**src/rtl/alu_pkg.sv**
```systemverilog
// Shared definitions for the ALU sequencer: op codes, FSM encoding, result-width helper.
package alu_pkg;

    localparam logic [1:0] OP_ADD = 2'b00;
    localparam logic [1:0] OP_SUB = 2'b01;
    localparam logic [1:0] OP_MUL = 2'b10;
    localparam logic [1:0] OP_DIV = 2'b11;

    typedef enum logic [2:0] {
        ST_IDLE    = 3'd0,
        ST_ISSUE_A = 3'd1,
        ST_ISSUE_B = 3'd2,
        ST_WAIT    = 3'd3,
        ST_CAP2    = 3'd4,
        ST_ABORT   = 3'd5,
        ST_DONE    = 3'd6
    } state_t;

    // MUL and DIV return two bytes from the ALU, ADD and SUB return one.
    function automatic logic two_byte(input logic [1:0] op);
        return (op == OP_MUL) || (op == OP_DIV);
    endfunction

endpackage

```
**src/rtl/rr_arb2.sv**
```systemverilog
// Two-way round-robin picker; owns the last-served pointer.
module rr_arb2 (
    input  logic       clk,
    input  logic       reset,
    input  logic [1:0] req,
    input  logic       accept,
    output logic       win_valid,
    output logic       win_id
);

    logic last_id;

    assign win_valid = |req;

    // On a tie the requester not served last wins; otherwise the sole requester.
    always_comb begin
        win_id = req[1];
        if (req == 2'b11) begin
            win_id = ~last_id;
        end
    end

    // Pointer starts at 1 so requester 0 takes the first tie; moves only on a grant.
    always_ff @(posedge clk) begin
        if (!reset) begin
            last_id <= 1'b1;
        end else if (accept && win_valid) begin
            last_id <= win_id;
        end
    end

endmodule

```
**src/rtl/alu_arbiter.sv**
```systemverilog
// Sequencer and round-robin arbiter in front of the shared serial 8-bit ALU.
//
// state    | meaning
// ---------+----------------------------------------------------------
// IDLE     | sample requests, latch winner's op/operands
// ISSUE_A  | BEGIN pulse with op_code and operand A, grant to winner
// ISSUE_B  | operand B on inbus, watchdog cleared
// WAIT     | waiting for END; watchdog counts, first result byte here
// CAP2     | second result byte (MUL high/low, DIV remainder/quotient)
// ABORT    | watchdog expired, one-cycle ALU reset
// DONE     | result strobe with requester id
module alu_arbiter
    import alu_pkg::*;
#(
    parameter int TIMEOUT = 64
) (
    input  logic        clk,
    input  logic        reset,
    input  logic        req0,
    input  logic        req1,
    input  logic [1:0]  op0,
    input  logic [1:0]  op1,
    input  logic [7:0]  a0,
    input  logic [7:0]  a1,
    input  logic [7:0]  b0,
    input  logic [7:0]  b1,
    output logic        gnt0,
    output logic        gnt1,
    output logic        busy,
    output logic [15:0] res,
    output logic        res_valid,
    output logic        res_id,
    output logic        res_err,
    output logic        alu_reset,
    output logic        alu_begin,
    output logic [1:0]  alu_op_code,
    output logic [7:0]  alu_inbus,
    input  logic [7:0]  alu_outbus,
    input  logic        alu_end
);

    localparam int               WD_W    = $clog2(TIMEOUT + 1);
    localparam logic [WD_W-1:0]  WD_LAST = WD_W'(TIMEOUT - 1);

    state_t          state;
    logic [1:0]      op_q;
    logic [7:0]      b_q;
    logic [7:0]      byte0_q;
    logic            id_q;
    logic [WD_W-1:0] wdog;
    logic            accept;
    logic            win_valid;
    logic            win_id;

    assign accept = (state == ST_IDLE);
    assign busy   = (state != ST_IDLE);

    rr_arb2 u_arb (
        .clk       (clk),
        .reset     (reset),
        .req       ({req1, req0}),
        .accept    (accept),
        .win_valid (win_valid),
        .win_id    (win_id)
    );

    // Sequencer: every output is set on entry to the state that owns it, so none
    // of them depends combinationally on req or alu_end.
    always_ff @(posedge clk) begin
        if (!reset) begin
            state       <= ST_IDLE;
            gnt0        <= 1'b0;
            gnt1        <= 1'b0;
            alu_begin   <= 1'b0;
            alu_reset   <= 1'b1;
            alu_op_code <= 2'b00;
            alu_inbus   <= 8'h00;
            res         <= 16'h0000;
            res_valid   <= 1'b0;
            res_id      <= 1'b0;
            res_err     <= 1'b0;
            op_q        <= 2'b00;
            b_q         <= 8'h00;
            byte0_q     <= 8'h00;
            id_q        <= 1'b0;
            wdog        <= '0;
        end else begin
            gnt0      <= 1'b0;
            gnt1      <= 1'b0;
            alu_begin <= 1'b0;
            alu_reset <= 1'b0;
            res_valid <= 1'b0;
            case (state)
                ST_IDLE: begin
                    if (win_valid) begin
                        id_q        <= win_id;
                        op_q        <= win_id ? op1 : op0;
                        b_q         <= win_id ? b1 : b0;
                        gnt0        <= ~win_id;
                        gnt1        <= win_id;
                        alu_begin   <= 1'b1;
                        alu_op_code <= win_id ? op1 : op0;
                        alu_inbus   <= win_id ? a1 : a0;
                        state       <= ST_ISSUE_A;
                    end
                end
                ST_ISSUE_A: begin
                    alu_inbus <= b_q;
                    state     <= ST_ISSUE_B;
                end
                ST_ISSUE_B: begin
                    wdog  <= '0;
                    state <= ST_WAIT;
                end
                ST_WAIT: begin
                    // END wins over the watchdog on the last allowed cycle.
                    if (alu_end) begin
                        byte0_q <= alu_outbus;
                        if (two_byte(op_q)) begin
                            state <= ST_CAP2;
                        end else begin
                            res       <= {8'h00, alu_outbus};
                            res_err   <= 1'b0;
                            res_id    <= id_q;
                            res_valid <= 1'b1;
                            state     <= ST_DONE;
                        end
                    end else if (wdog == WD_LAST) begin
                        alu_reset <= 1'b1;
                        state     <= ST_ABORT;
                    end else begin
                        wdog <= wdog + 1'b1;
                    end
                end
                ST_CAP2: begin
                    res       <= {byte0_q, alu_outbus};
                    res_err   <= 1'b0;
                    res_id    <= id_q;
                    res_valid <= 1'b1;
                    state     <= ST_DONE;
                end
                ST_ABORT: begin
                    res       <= 16'h0000;
                    res_err   <= 1'b1;
                    res_id    <= id_q;
                    res_valid <= 1'b1;
                    state     <= ST_DONE;
                end
                ST_DONE: begin
                    state <= ST_IDLE;
                end
                default: begin
                    state <= ST_IDLE;
                end
            endcase
        end
    end

endmodule

```
**config.mk**
```make
export PLATFORM = asap7
export DESIGN_NAME = alu_arbiter
export DESIGN_NICKNAME = d
export VERILOG_FILES = /design/src/rtl/alu_pkg.sv /design/src/rtl/rr_arb2.sv /design/src/rtl/alu_arbiter.sv
export SDC_FILE = /design/constraint.sdc
export NUM_CORES = 1
export LEC_CHECK = 0
export BUFFER_PORTS_ARGS = -buffer_cell BUFx2_ASAP7_75t_R
export CORE_UTILIZATION = 49
export CORNER = TC
export DETAILED_ROUTE_END_ITERATION = 7
export GPL_TIMING_DRIVEN = 0
export PLACE_DENSITY = 0.86
export SLEW_MARGIN = 5
export SYNTH_ARGS = -nofsm -noshare
export SYNTH_HDL_FRONTEND = slang
export SYNTH_HIERARCHICAL = 1
export SYNTH_MINIMUM_KEEP_SIZE = 0
export SYNTH_SLANG_ARGS = --single-unit
```
**constraint.sdc**
```tcl
# times in ps, capacitances in fF
create_clock -name clk -period 240 [get_ports clk]
set_input_delay 48 -clock clk [delete_from_list [all_inputs] [get_ports clk]]
set_output_delay 48 -clock clk [all_outputs]
set_load 2 [all_outputs]
```
Word level (Yosys, flattened, before mapping):

Index checks and enable logic that the tools add are counted.

* flip-flop bits (word level): 61
* bits of input ports: 49
* word-level logic and storage cells: 83

* add/sub/neg operators: 1
* equality and inequality tests: 15
* mux-type cells: 30
* bitwise gates (word level): 2
* reduce and logical (&&, ||, !) cells: 19

Operator list (count)
* $pmux W16 S3: 1
* $mux W16: 2
* $mux W8: 3
* $pmux W8 S2: 1
* $pmux W3 S5: 1
* $mux W7: 2
* $pmux W7 S2: 1
* $reduce_and A3 Y1: 4
* $mux W1: 11
* $ne A2 B2 Y1 const B: 5
* $reduce_and A2 Y1: 5
* $mux W3: 3
* $add A7 B1 Y7 const B: 1
* $eq A7 B6 Y1 const B: 1
* $eq A2 B2 Y1 const B: 3
* $eq A3 B2 Y1 const B: 2
* $eq A3 B3 Y1 const B: 2
* $reduce_bool A2 Y1: 3
* $reduce_bool A3 Y1: 2
* $mux W2: 2
* $pmux W1 S2: 2
* $reduce_or A2 Y1: 2
* $eq A3 B1 Y1 const B: 1
* $logic_not A3 Y1: 1
* other kinds (5): 6

Longest topological paths before layout:

Gate-level depths: netlist (run 1).

* depth after elaboration: 5
* gate-level depth with buffers: 8
* depth with buffers taken out: 6

Hierarchy:

Netlist (run 1), hierarchy kept.

By module, submodules not included
* alu_arbiter: times used 1, cells an instance 327, area an instance 41.757 sq um
* rr_arb2: times used 1, cells an instance 8, area an instance 0.904 sq um

Least setup slack after synthesis (run 1):

Ideal clock, no wire load.

* path kind: reg2reg
* start: register wdog[1]
* end: register wdog[3]
* library setup time: 20.3 ps
* arrival: 231.2 ps
* setup slack: -11.5 ps
* stages on the path, launching flop included: 5
* clock period less this slack: 251.5 ps
* path through: DFFHQNx1 -> OR5x2 -> OA31x2 -> OAI21x1 -> AO221x2

* longest elaborated chain between the ends: 4
* elaborated cells on any way between the ends: 7
* those cells by class: add/sub: 1; eq/ne: 2; mux: 3; reduce/logical: 1

RTL lines
* from (decl): RTL line alu_arbiter.sv:50 `logic [WD_W-1:0] wdog;`
* from (signal assigned): RTL line alu_arbiter.sv:132 `wdog <= wdog + 1'b1;`
* $add A7 B1 Y7: RTL line alu_arbiter.sv:132
* $mux W7: RTL line alu_arbiter.sv:128 `end else if (wdog == WD_LAST) begin`
* $mux W7: RTL line alu_arbiter.sv:117 `if (alu_end) begin`
* $pmux W7 S2: RTL line alu_arbiter.sv:93 `case (state)`

Parallel ways exist; a longest one is shown, timed or not. The select of a mux whose other input is x is not followed.
A chain may end at the register's enable or synchronous reset.

Final worst setup path (run 1):

* start: register state[0]
* end: output busy

* longest elaborated chain between the ends: 1

RTL lines
* from (decl): RTL line alu_arbiter.sv:45 `state_t state;`
* from (signal assigned): RTL line alu_arbiter.sv:71 `state <= ST_IDLE;`
* from (signal assigned): RTL line alu_arbiter.sv:104 `state <= ST_ISSUE_A;`
* from (signal assigned): RTL line alu_arbiter.sv:109 `state <= ST_ISSUE_B;`
* $reduce_bool A3 Y1: RTL line alu_arbiter.sv:56 `assign busy = (state != ST_IDLE);`
* to (decl): RTL line alu_arbiter.sv:29 `output logic busy,`

No other way between the ends.

==> results of run 1 <==
area by class of cell:
class	instances	area, sq um	share of cell area [%]
Tap cell	68	1.98	3.53
Clock buffer	13	1.85	3.30
Clock inverter	3	0.219	0.390
Sequential cell	61	17.8	31.7
Inverter	57	2.67	4.76
Timing Repair Buffer	108	8.50	15.2
Buffer	21	2.23	3.98
Multi-Input combinational cell	194	20.8	37.2
power by group:
| part | total [mW] | leakage, nW | internal, mW | switching [mW] |
|---|---|---|---|---|
| Combinational | 0.401 | 37.8 | 0.214 | 0.187 |
| Sequential | 0.404 | 13.6 | 0.379 | 0.0248 |
| Clock | 0.265 | 2.72 | 0.150 | 0.115 |
worst paths after layout:
| kind | start | slack, ps | endpoint | depth (start not counted) |
|---|---|---|---|---|
| max | state[0] | -7 | busy | 4 |
| max reg2reg | state[2] | -4 | byte0_q[5] | 8 |
| min reg2reg | res[14] | 52 | res[14] | 1 |
| min | req1 | 7 | u_arb/last_id | 3 |
sequential cells by signal, indices dropped and copies added (netlist names), 2 cells and up:
register   cells
res           16
b_q            8
wdog           7
alu_inbus      8
op_q           2
byte0_q        8
state          3
synth_stat cells:
cell	n	area, sq um
AO21x1	31	2.71
OA31x2	4	0.875
INVx1	55	2.41
OA211x2	33	3.85
OR5x2	1	0.131
INVx2	1	0.0583
OR3x1	13	1.14
OR2x2	3	0.262
AND5x1	2	0.233
OAI22x1	8	1.17
AND4x1	1	0.102
INVx3	1	0.0729
OAI21x1	2	0.233
AND3x1	7	0.612
NAND2x1	19	1.66
OR4x1	2	0.204
AND2x4	1	0.146
BUFx3	5	0.437
AOI211x1	2	0.350
XOR2x2	1	0.160
AOI21x1	2	0.233
BUFx4f	2	0.233
AND4x2	2	0.233
NOR2x1	9	0.787
OA21x2	12	1.22
AO32x1	9	1.05
BUFx2	12	0.875
BUFx6f	4	0.583
AO221x2	3	0.481
AND2x2	27	2.36
DFFHQNx1	61	17.8
routing by layer:
metal / vias to the layer above / wire, um
M1: 1378 / -
M2: 1732 / 324
M3: 230 / 438
M4: 64 / 97
M5: 0 / 58
M6: 0 / 0
M7: - / 0
cells by family after synthesis:
group	after synthesis
compound gates	106
xor+xnor	1
buf+inv	80
flops	61
simple gates	87
through the flow:
| step | util, % | hold slack [ps] | setup WS, ps |
|---|---|---|---|
| 2_1_floorplan | - | 42.3 | -9.17 |
| 3_3_place_gp | 59.4 | 52.4 | -23.2 |
| 3_5_place_dp | 59.4 | 52.8 | -25.0 |
| 4_1_cts | 64.4 | 0.946 | -7.30 |
| 5_1_grt | 65.8 | 3.31 | -12.9 |
| 6_report | 65.8 | 6.64 | -6.56 |
what timing repair did:
item	CTS	global route
endpoints found under the hold margin	3	6
pin swaps	9	12
resized for setup	22	11
setup buffers	14	2
hold buffers	3	6
endpoints found under the setup margin	40	34
gates cloned	0	1
worst max-delay path, stage by stage (launching register included):
cell      delay, ps
DFFHQNx1         60
BUFx6f           21
INVx3             9
OR2x2            27
BUFx6f           19
==> results.sh, run 1 <==
export IMPL_numPortBuffers=82
export IMPL_cts_reportedPaths_clkPinSlew_ps=32
export IMPL_final_common_cell="BUFx2"
export IMPL_tightestPinTransition_ps=63.3
export IMPL_cts_htree_levels=3
export IMPL_power_density_mw_per_mm2=19100
export IMPL_start_kind="flip-flop"
export IMPL_num_rows=34
export IMPL_total_power_mw=1.07
export IMPL_slew_violations=0
export IMPL_slew_headroom_pct=80.2
export IMPL_cts_buffer_depth=2
export IMPL_critical_path_class="reg -> out"
export IMPL_fin_area_sq_um=56.1
export IMPL_clockRootBuffer="BUFx2"
export IMPL_placedInstanceArea_sq_um=50.7
export IMPL_ir_drop_v=0.00617
export IMPL_yosys_warnings=33
export IMPL_synthCells=335
export IMPL_placed_cells=485
export IMPL_yosys_area_share_adder_pct=0
export IMPL_dp_hpwl_um=676
export IMPL_area_delta_synth_final_pct=31.5
export IMPL_cp_max_fo=4
export IMPL_synth_area_per_cell_sq_um=0.127
export IMPL_wl_per_cell_um=1.75
export IMPL_cts_num_sinks=61
export IMPL_detail_route_iter0_violations=104
export IMPL_vias_per_cell=6.48
export IMPL_use_m4_pct=3.15
export IMPL_diodes=0
export IMPL_cts_tree="built"
export IMPL_fin_worst_skew_ps=6.28
export IMPL_period_share_pct=103
export IMPL_place_congestion=0.541
export IMPL_final_cells=525
export IMPL_rsz0062_at_grt="true"
export IMPL_end_kind="primary output"
export IMPL_tns_ps=-26.6
export IMPL_synth_comb_area_leader="compound AO/OA/AOI/OAI gates"
export IMPL_p_leak_nw=54.1
export IMPL_setup_ws_ps=-6.56
export IMPL_hp_class="in -> reg"
export IMPL_synth_nets=384
export IMPL_ant_nets=0
export IMPL_grt_busiest_layer="M2"
export IMPL_overflow=0
export IMPL_cp_data_arrival_time_ps=199
export IMPL_grt_use_m3_pct=17.1
export IMPL_grt_pass1_wl_mm=1.42
export IMPL_coreArea_sq_um=85.3
export IMPL_route_detailed_drc=0
export IMPL_grt_pass1_vias=3217
export IMPL_drive_gt1_share_pct=54.0
export IMPL_totalWireLength_um=918
export IMPL_cap_violations=0
export IMPL_synth_seq_cells=61
export IMPL_ios=83
export IMPL_required_ps=192
export IMPL_gr_usage_all_layers_pct=8.81
export IMPL_globalRoutem2Util_pct=18.3
export IMPL_fmax_mhz=4060
export IMPL_num_fill_cells=407
export IMPL_fin_crit_ps=247
export IMPL_syn_area_sq_um=42.7
export IMPL_vias=3404
export IMPL_grt_max_degree=17
export IMPL_clk_latency_ps=63
export IMPL_die_area_sq_um=128
export IMPL_fin_nets=501
export IMPL_synth_distinct_cells=31
export IMPL_outcome="finished with violations"
export IMPL_synth_compound_gate_area_share_pct=28.5
export IMPL_violations="setup timing"
export IMPL_synth_xor_area_share_pct=0.376
export IMPL_layout_common_cells="BUFx2 (108), DFFHQNx1 (60), INVx1 (51)"
export IMPL_start_util_pct=50.0
export IMPL_synth_simple_area_share_pct=18.5
export IMPL_drt_pre_antenna_iters=4
export IMPL_finalSetupViolCount=7
export IMPL_fp_dieW_um=11.3
export IMPL_die_y_um=11.3
export IMPL_ys_seq_area_share_pct=41.7
export IMPL_cts_made_buffers=9
export IMPL_hold_violations=0
No activity file was read; power rests on OpenSTA's default activity.
==> run 2: changes to the inputs <==
--- a/config.mk
+++ b/config.mk
@@ -6,6 +6,7 @@
 export NUM_CORES = 1
 export LEC_CHECK = 0
 export BUFFER_PORTS_ARGS = -buffer_cell BUFx2_ASAP7_75t_R
+export CORE_ASPECT_RATIO = 0.7
 export CORE_UTILIZATION = 49
 export CORNER = TC
 export DETAILED_ROUTE_END_ITERATION = 7
==> results.sh, run 2 (same netlist as run 1, synthesis figures left out) <==
export IMPL_vias_per_cell=6.65
export IMPL_cp_data_arrival_time_ps=194
export IMPL_reg2reg_from="state[1]"
export IMPL_die_y_um=9.81
export IMPL_hold_start="alu_outbus[2]"
export IMPL_num_rows=28
export IMPL_totalWireLength_um=894
export IMPL_largest_reg_flops=16
export IMPL_gr_usage_all_layers_pct=8.59
export IMPL_cts_hold_buf=0
export IMPL_clk_latency_ps=62
export IMPL_diodes=0
export IMPL_numPortBuffers=82
export IMPL_cpMaxStageDelayCell="DFFHQNx1"
export IMPL_vias=3336
export IMPL_cts_num_sinks=61
export IMPL_fin_nets=490
export IMPL_rsz0062_at_grt="true"
export IMPL_fin_crit_ps=242
export IMPL_fp_dieW_um=13.2
export IMPL_cap_violations=0
export IMPL_startpoint="state[2]"
export IMPL_drive_gt1_share_pct=51.8
export IMPL_outcome="finished with violations"
export IMPL_start_util_pct=50.7
export IMPL_cts_made_buffers=9
export IMPL_grt_max_degree=17
export IMPL_dp_hpwl_um=668
export IMPL_cts_tree="built"
export IMPL_cts_htree_levels=3
export IMPL_required_ps=192
export IMPL_regMostFlops="res"
export IMPL_cts_reportedPaths_clkPinSlew_ps=22
export IMPL_tns_ps=-1.61
export IMPL_slew_headroom_pct=81.3
export IMPL_coreArea_sq_um=84.1
export IMPL_power_density_mw_per_mm2=20200
export IMPL_area_delta_synth_final_pct=28.1
export IMPL_worst_path_dominant_cell_family="flip-flops"
export IMPL_multiInputGateArea_sq_um=20.6
export IMPL_cpMostUsedCell="BUFx3"
export IMPL_drt_pre_antenna_iters=4
export IMPL_ios=83
export IMPL_detail_route_iter0_violations=118
export IMPL_finalSetupViolCount=1
export IMPL_place_congestion=0.554
export IMPL_grt_pass1_vias=3138
export IMPL_crit_chain="BUFx3, NAND2x2, OR2x2, BUFx3"
export IMPL_layout_common_cells="BUFx2 (90), DFFHQNx1 (60), INVx1 (51)"
export IMPL_hp_class="in -> reg"
export IMPL_cts_buffer_depth=2
export IMPL_slowest_delay_ps=53
export IMPL_hold_violations=0
export IMPL_num_fill_cells=445
export IMPL_seq_area_sq_um=17.8
export IMPL_cp_max_fo=2
export IMPL_wl_per_cell_um=1.78
export IMPL_period_share_pct=101
export IMPL_violations="setup timing"
export IMPL_ir_drop_v=0.0130
export IMPL_route_detailed_drc=0
export IMPL_tightestPinTransition_ps=59.7
export IMPL_final_util_pct=65.0
export IMPL_overflow=0
export IMPL_ant_nets=0
export IMPL_p_leak_nw=52.3
export IMPL_start_kind="flip-flop"
export IMPL_critical_path_class="reg -> out"
export IMPL_slew_violations=0
export IMPL_fmax_mhz=4140
export IMPL_place_ws_ps=-31.6
export IMPL_setup_ws_ps=-1.61
export IMPL_path_buf_inv=2
export IMPL_end_kind="primary output"
export IMPL_grt_pass1_wl_mm=1.43
export IMPL_fin_worst_skew_ps=3.77
export IMPL_die_area_sq_um=129
export IMPL_final_common_cell="BUFx2"
export IMPL_clockRootBuffer="BUFx4"
## run 2: worst reg2reg max path, stage delays in order (launching register included)
cell	delay, ps
DFFHQNx2	71
BUFx6f	28
INVx4	12
AND5x2	41
OA211x2	41
AO32x1	32
## run 2: area by class of cell
type                            instances  share of cell area, %
Buffer                                 19                   3.47
Clock buffer                           14                   4.16
Clock inverter                          2                  0.320
Inverter                               57                   4.86
Multi-Input combinational cell        194                   37.6
Sequential cell                        61                   32.6
Tap cell                               56                   2.99
Timing Repair Buffer                   99                   14.0
## run 2: per-layer routing
layer / up-vias / GRT usage [%] / wire length, um
M3: 207 / 15.3 / 395
M2: 1714 / 19.6 / 359
M1: 1356 / - / -
M6: 0 / 0 / 0
M5: 0 / 3.62 / 50
M4: 59 / 3.71 / 88
M7: - / 0 / 0
## run 2: path summary, 6_finish.rpt
check	end	slack, ps	cells past startpoint
min reg2reg	res[11]	52	1
max	busy	-2	4
max reg2reg	res[0]	3	5
min	res[2]	5	2
## run 2: stage by stage
step           std cells  power, mW  cell area, sq um  hold slack [ps]
2_1_floorplan        335      0.709              42.7             42.3
3_3_place_gp         473      0.778              50.3             52.3
3_5_place_dp         473      0.782              50.3             52.8
4_1_cts              499       1.10              54.4             4.30
5_1_grt              502       1.13              54.6             1.46
6_report             502       1.10              54.6             5.28
## run 2: repair_timing
action | in CTS | in global routing
setup buffers | 13 | 4
setup endpoints to repair | 39 | 32
pin swaps | 7 | 4
resized for setup | 19 | 4
## run 2: where the power goes
group          switching [mW]  leakage (nW)  internal (mW)
combinational           0.183          35.3          0.207
clock                   0.116          3.39          0.193
sequential             0.0239          13.6          0.380
==> run 3: changes to the inputs <==
--- a/config.mk
+++ b/config.mk
@@ -11,7 +11,7 @@
 export CORNER = TC
 export DETAILED_ROUTE_END_ITERATION = 7
 export GPL_TIMING_DRIVEN = 0
-export PLACE_DENSITY = 0.86
+export PLACE_DENSITY = 0.88
 export SLEW_MARGIN = 5
 export SYNTH_ARGS = -nofsm -noshare
 export SYNTH_HDL_FRONTEND = slang
==> constraint.sdc (replaced) <==
# times in ps, capacitances in fF
create_clock -name clk -period 195 [get_ports clk]
set_input_delay 39 -clock clk [delete_from_list [all_inputs] [get_ports clk]]
set_output_delay 39 -clock clk [all_outputs]
set_load 2 [all_outputs]
==> results.sh, run 3 (same netlist as run 1, synthesis figures left out) <==
export IMPL_tightestPinTransition_ps=63.2
export IMPL_cp_data_arrival_time_ps=292
export IMPL_cts_buffer_depth=2
export IMPL_p_sw_mw=0.471
export IMPL_reg2reg_from="state[2]"
export IMPL_setup_ws_ps=-47.4
export IMPL_hold_start="req1"
export IMPL_outcome="finished with violations"
export IMPL_total_power_mw=1.62
export IMPL_cpMostUsedCell="BUFx6f"
export IMPL_layout_common_cells="BUFx2 (84), DFFHQNx1 (60), INVx1 (51)"
export IMPL_drive_gt1_share_pct=58.0
export IMPL_slew_headroom_pct=80.3
export IMPL_ios=83
export IMPL_crit_chain="BUFx6f, BUFx6f, INVx3, OR4x1, BUFx6f, BUFx6f, NAND2x1, OA211x2"
export IMPL_cts_made_buffers=9
export IMPL_swShare_pct=29.2
export IMPL_largest_reg_flops=16
export IMPL_wl_per_cell_um=2.26
export IMPL_rsz0062_at_grt="true"
export IMPL_ant_nets=0
export IMPL_hold_worst_slack_ps=3.77
export IMPL_power_density_mw_per_mm2=25800
export IMPL_cap_violations=0
export IMPL_grt_pass1_vias=3580
export IMPL_overflow=0
export IMPL_placedInstanceArea_sq_um=51.6
export IMPL_slew_violations=0
export IMPL_grt_pass1_wl_mm=1.82
export IMPL_diodes=0
export IMPL_drt_pre_antenna_iters=4
export IMPL_rr_worst_depth=8
export IMPL_fin_worst_skew_ps=3.82
export IMPL_path_buf_inv=5
export IMPL_clk_latency_ps=62
export IMPL_cts_htree_levels=3
export IMPL_hold_violations=0
export IMPL_detail_route_iter0_violations=125
export IMPL_p_leak_nw=66.8
export IMPL_totalWireLength_mm=1.25
export IMPL_fp_dieW_um=13.2
export IMPL_coreArea_sq_um=84.1
export IMPL_gr_usage_all_layers_pct=11.0
export IMPL_fin_crit_ps=242
export IMPL_critical_path_class="reg -> reg"
export IMPL_vias=3991
export IMPL_route_detailed_drc=0
export IMPL_worst_path_dominant_cell_family="buffers and inverters"
export IMPL_p_int_mw=1.14
export IMPL_end_kind="flip-flop"
export IMPL_cpMaxStageDelayCell="DFFHQNx1"
export IMPL_finalSetupViolCount=63
export IMPL_slowest_delay_ps=57
export IMPL_fmax_mhz=4130
export IMPL_clockRootBuffer="BUFx4"
export IMPL_p_comb_share_pct=42.3
export IMPL_regMostFlops="res"
export IMPL_fin_nets=542
export IMPL_cts_tree="built"
export IMPL_num_fill_cells=313
export IMPL_ir_drop_v=0.0130
export IMPL_num_rows=28
export IMPL_start_util_pct=50.7
export IMPL_seq_power_share_pct=30.8
export IMPL_grt_max_degree=12
export IMPL_cts_reportedPaths_clkPinSlew_ps=22
export IMPL_dp_hpwl_um=709
export IMPL_die_y_um=9.81
export IMPL_die_area_sq_um=129
export IMPL_numPortBuffers=82
export IMPL_rr_endpoint="byte0_q[4]"
export IMPL_place_congestion=0.555
export IMPL_vias_per_cell=7.20
export IMPL_fin_area_sq_um=62.6
export IMPL_rrSetupSlack_ps=-47
export IMPL_p_clk_share_pct=26.9
export IMPL_holdPathEnd="u_arb/last_id"
export IMPL_area_delta_synth_final_pct=46.8
export IMPL_start_kind="flip-flop"
export IMPL_required_ps=245
export IMPL_violations="setup timing"
export IMPL_period_share_pct=124
export IMPL_cp_max_fo=5
export IMPL_hp_class="in -> reg"
export IMPL_final_common_cell="BUFx2"
export IMPL_cts_num_sinks=61
export IMPL_whs_path_depth=3
run 3: cell count changes in the layout (fill, tap and decap cells not counted), sizes merged:
| cell | before | now |
|---|---|---|
| NOR2 | 9 | 10 |
| BUF | 132 | 183 |
run 3: final cells by class:
type | instances | area (sq um) | share of cell area, %
plain buffers | 21 | 2.80 | 4.47
clock buffers | 15 | 2.76 | 4.40
clock inverters | 1 | 0.0729 | 0.116
inverters | 57 | 2.80 | 4.47
multi-input cells | 195 | 21.6 | 34.5
flip-flops and latches | 61 | 17.8 | 28.4
well taps | 56 | 1.63 | 2.61
repair buffers | 147 | 13.1 | 20.9
repair inverters | 1 | 0.102 | 0.163
run 3: metrics by stage:
stage          cells  setup slack (ps)  TNS (ps)  utilization [%]
6_report         554             -47.4     -2209             74.5
5_1_grt          554             -49.0     -2429             74.5
4_1_cts          538             -39.9     -1893             71.9
3_5_place_dp     473             -69.8     -2232             61.4
3_3_place_gp     473             -67.5     -2074             61.4
2_1_floorplan    335             -53.8     -1500                -
run 3: repair_timing:
action                                 in CTS  in global routing
cloned                                      6                  1
hold buffers                                9                  0
setup buffers                              36                 16
resized for setup                          47                 27
pin swaps                                  29                 18
setup endpoints to repair                  69                 83
endpoints found under the hold margin       9                  0
run 3: power groups by stage:
stage / registers (mW) / clock network (mW) / logic (mW)
finish: 0.498 / 0.434 / 0.683
global route: 0.501 / 0.442 / 0.700
CTS: 0.497 / 0.430 / 0.607
detailed placement: 0.518 / 0 / 0.486
global placement: 0.517 / 0 / 0.480
floorplan: 0.514 / 0 / 0.398
run 3: how the worst max path moves through the flow:
stage,start,depth (start not counted),endpoint
after floorplan,wdog[2],4,wdog[3]
after global placement,wdog[2],4,wdog[3]
after detailed placement,wdog[2],4,wdog[3]
after CTS,state[2],4,busy
after global routing,state[1],5,res[3]
final,state[2],8,byte0_q[4]
run 3: worst reg2reg max path, stage delays in order, from the launching register on:
cell      delay, ps
DFFHQNx1         57
BUFx6f           23
BUFx6f           21
INVx3             8
OR4x1            36
BUFx6f           24
BUFx6f           20
NAND2x1          12
OA211x2          30
run 3: routing by layer:
metal / routed length (um) / vias to the layer above / GRT usage, %
M1: - / 1461 / -
M2: 411 / 2071 / 24.2
M3: 612 / 386 / 22.1
M4: 169 / 73 / 3.50
M5: 56 / 0 / 3.49
M6: 0 / 0 / 0
M7: 0 / - / 0
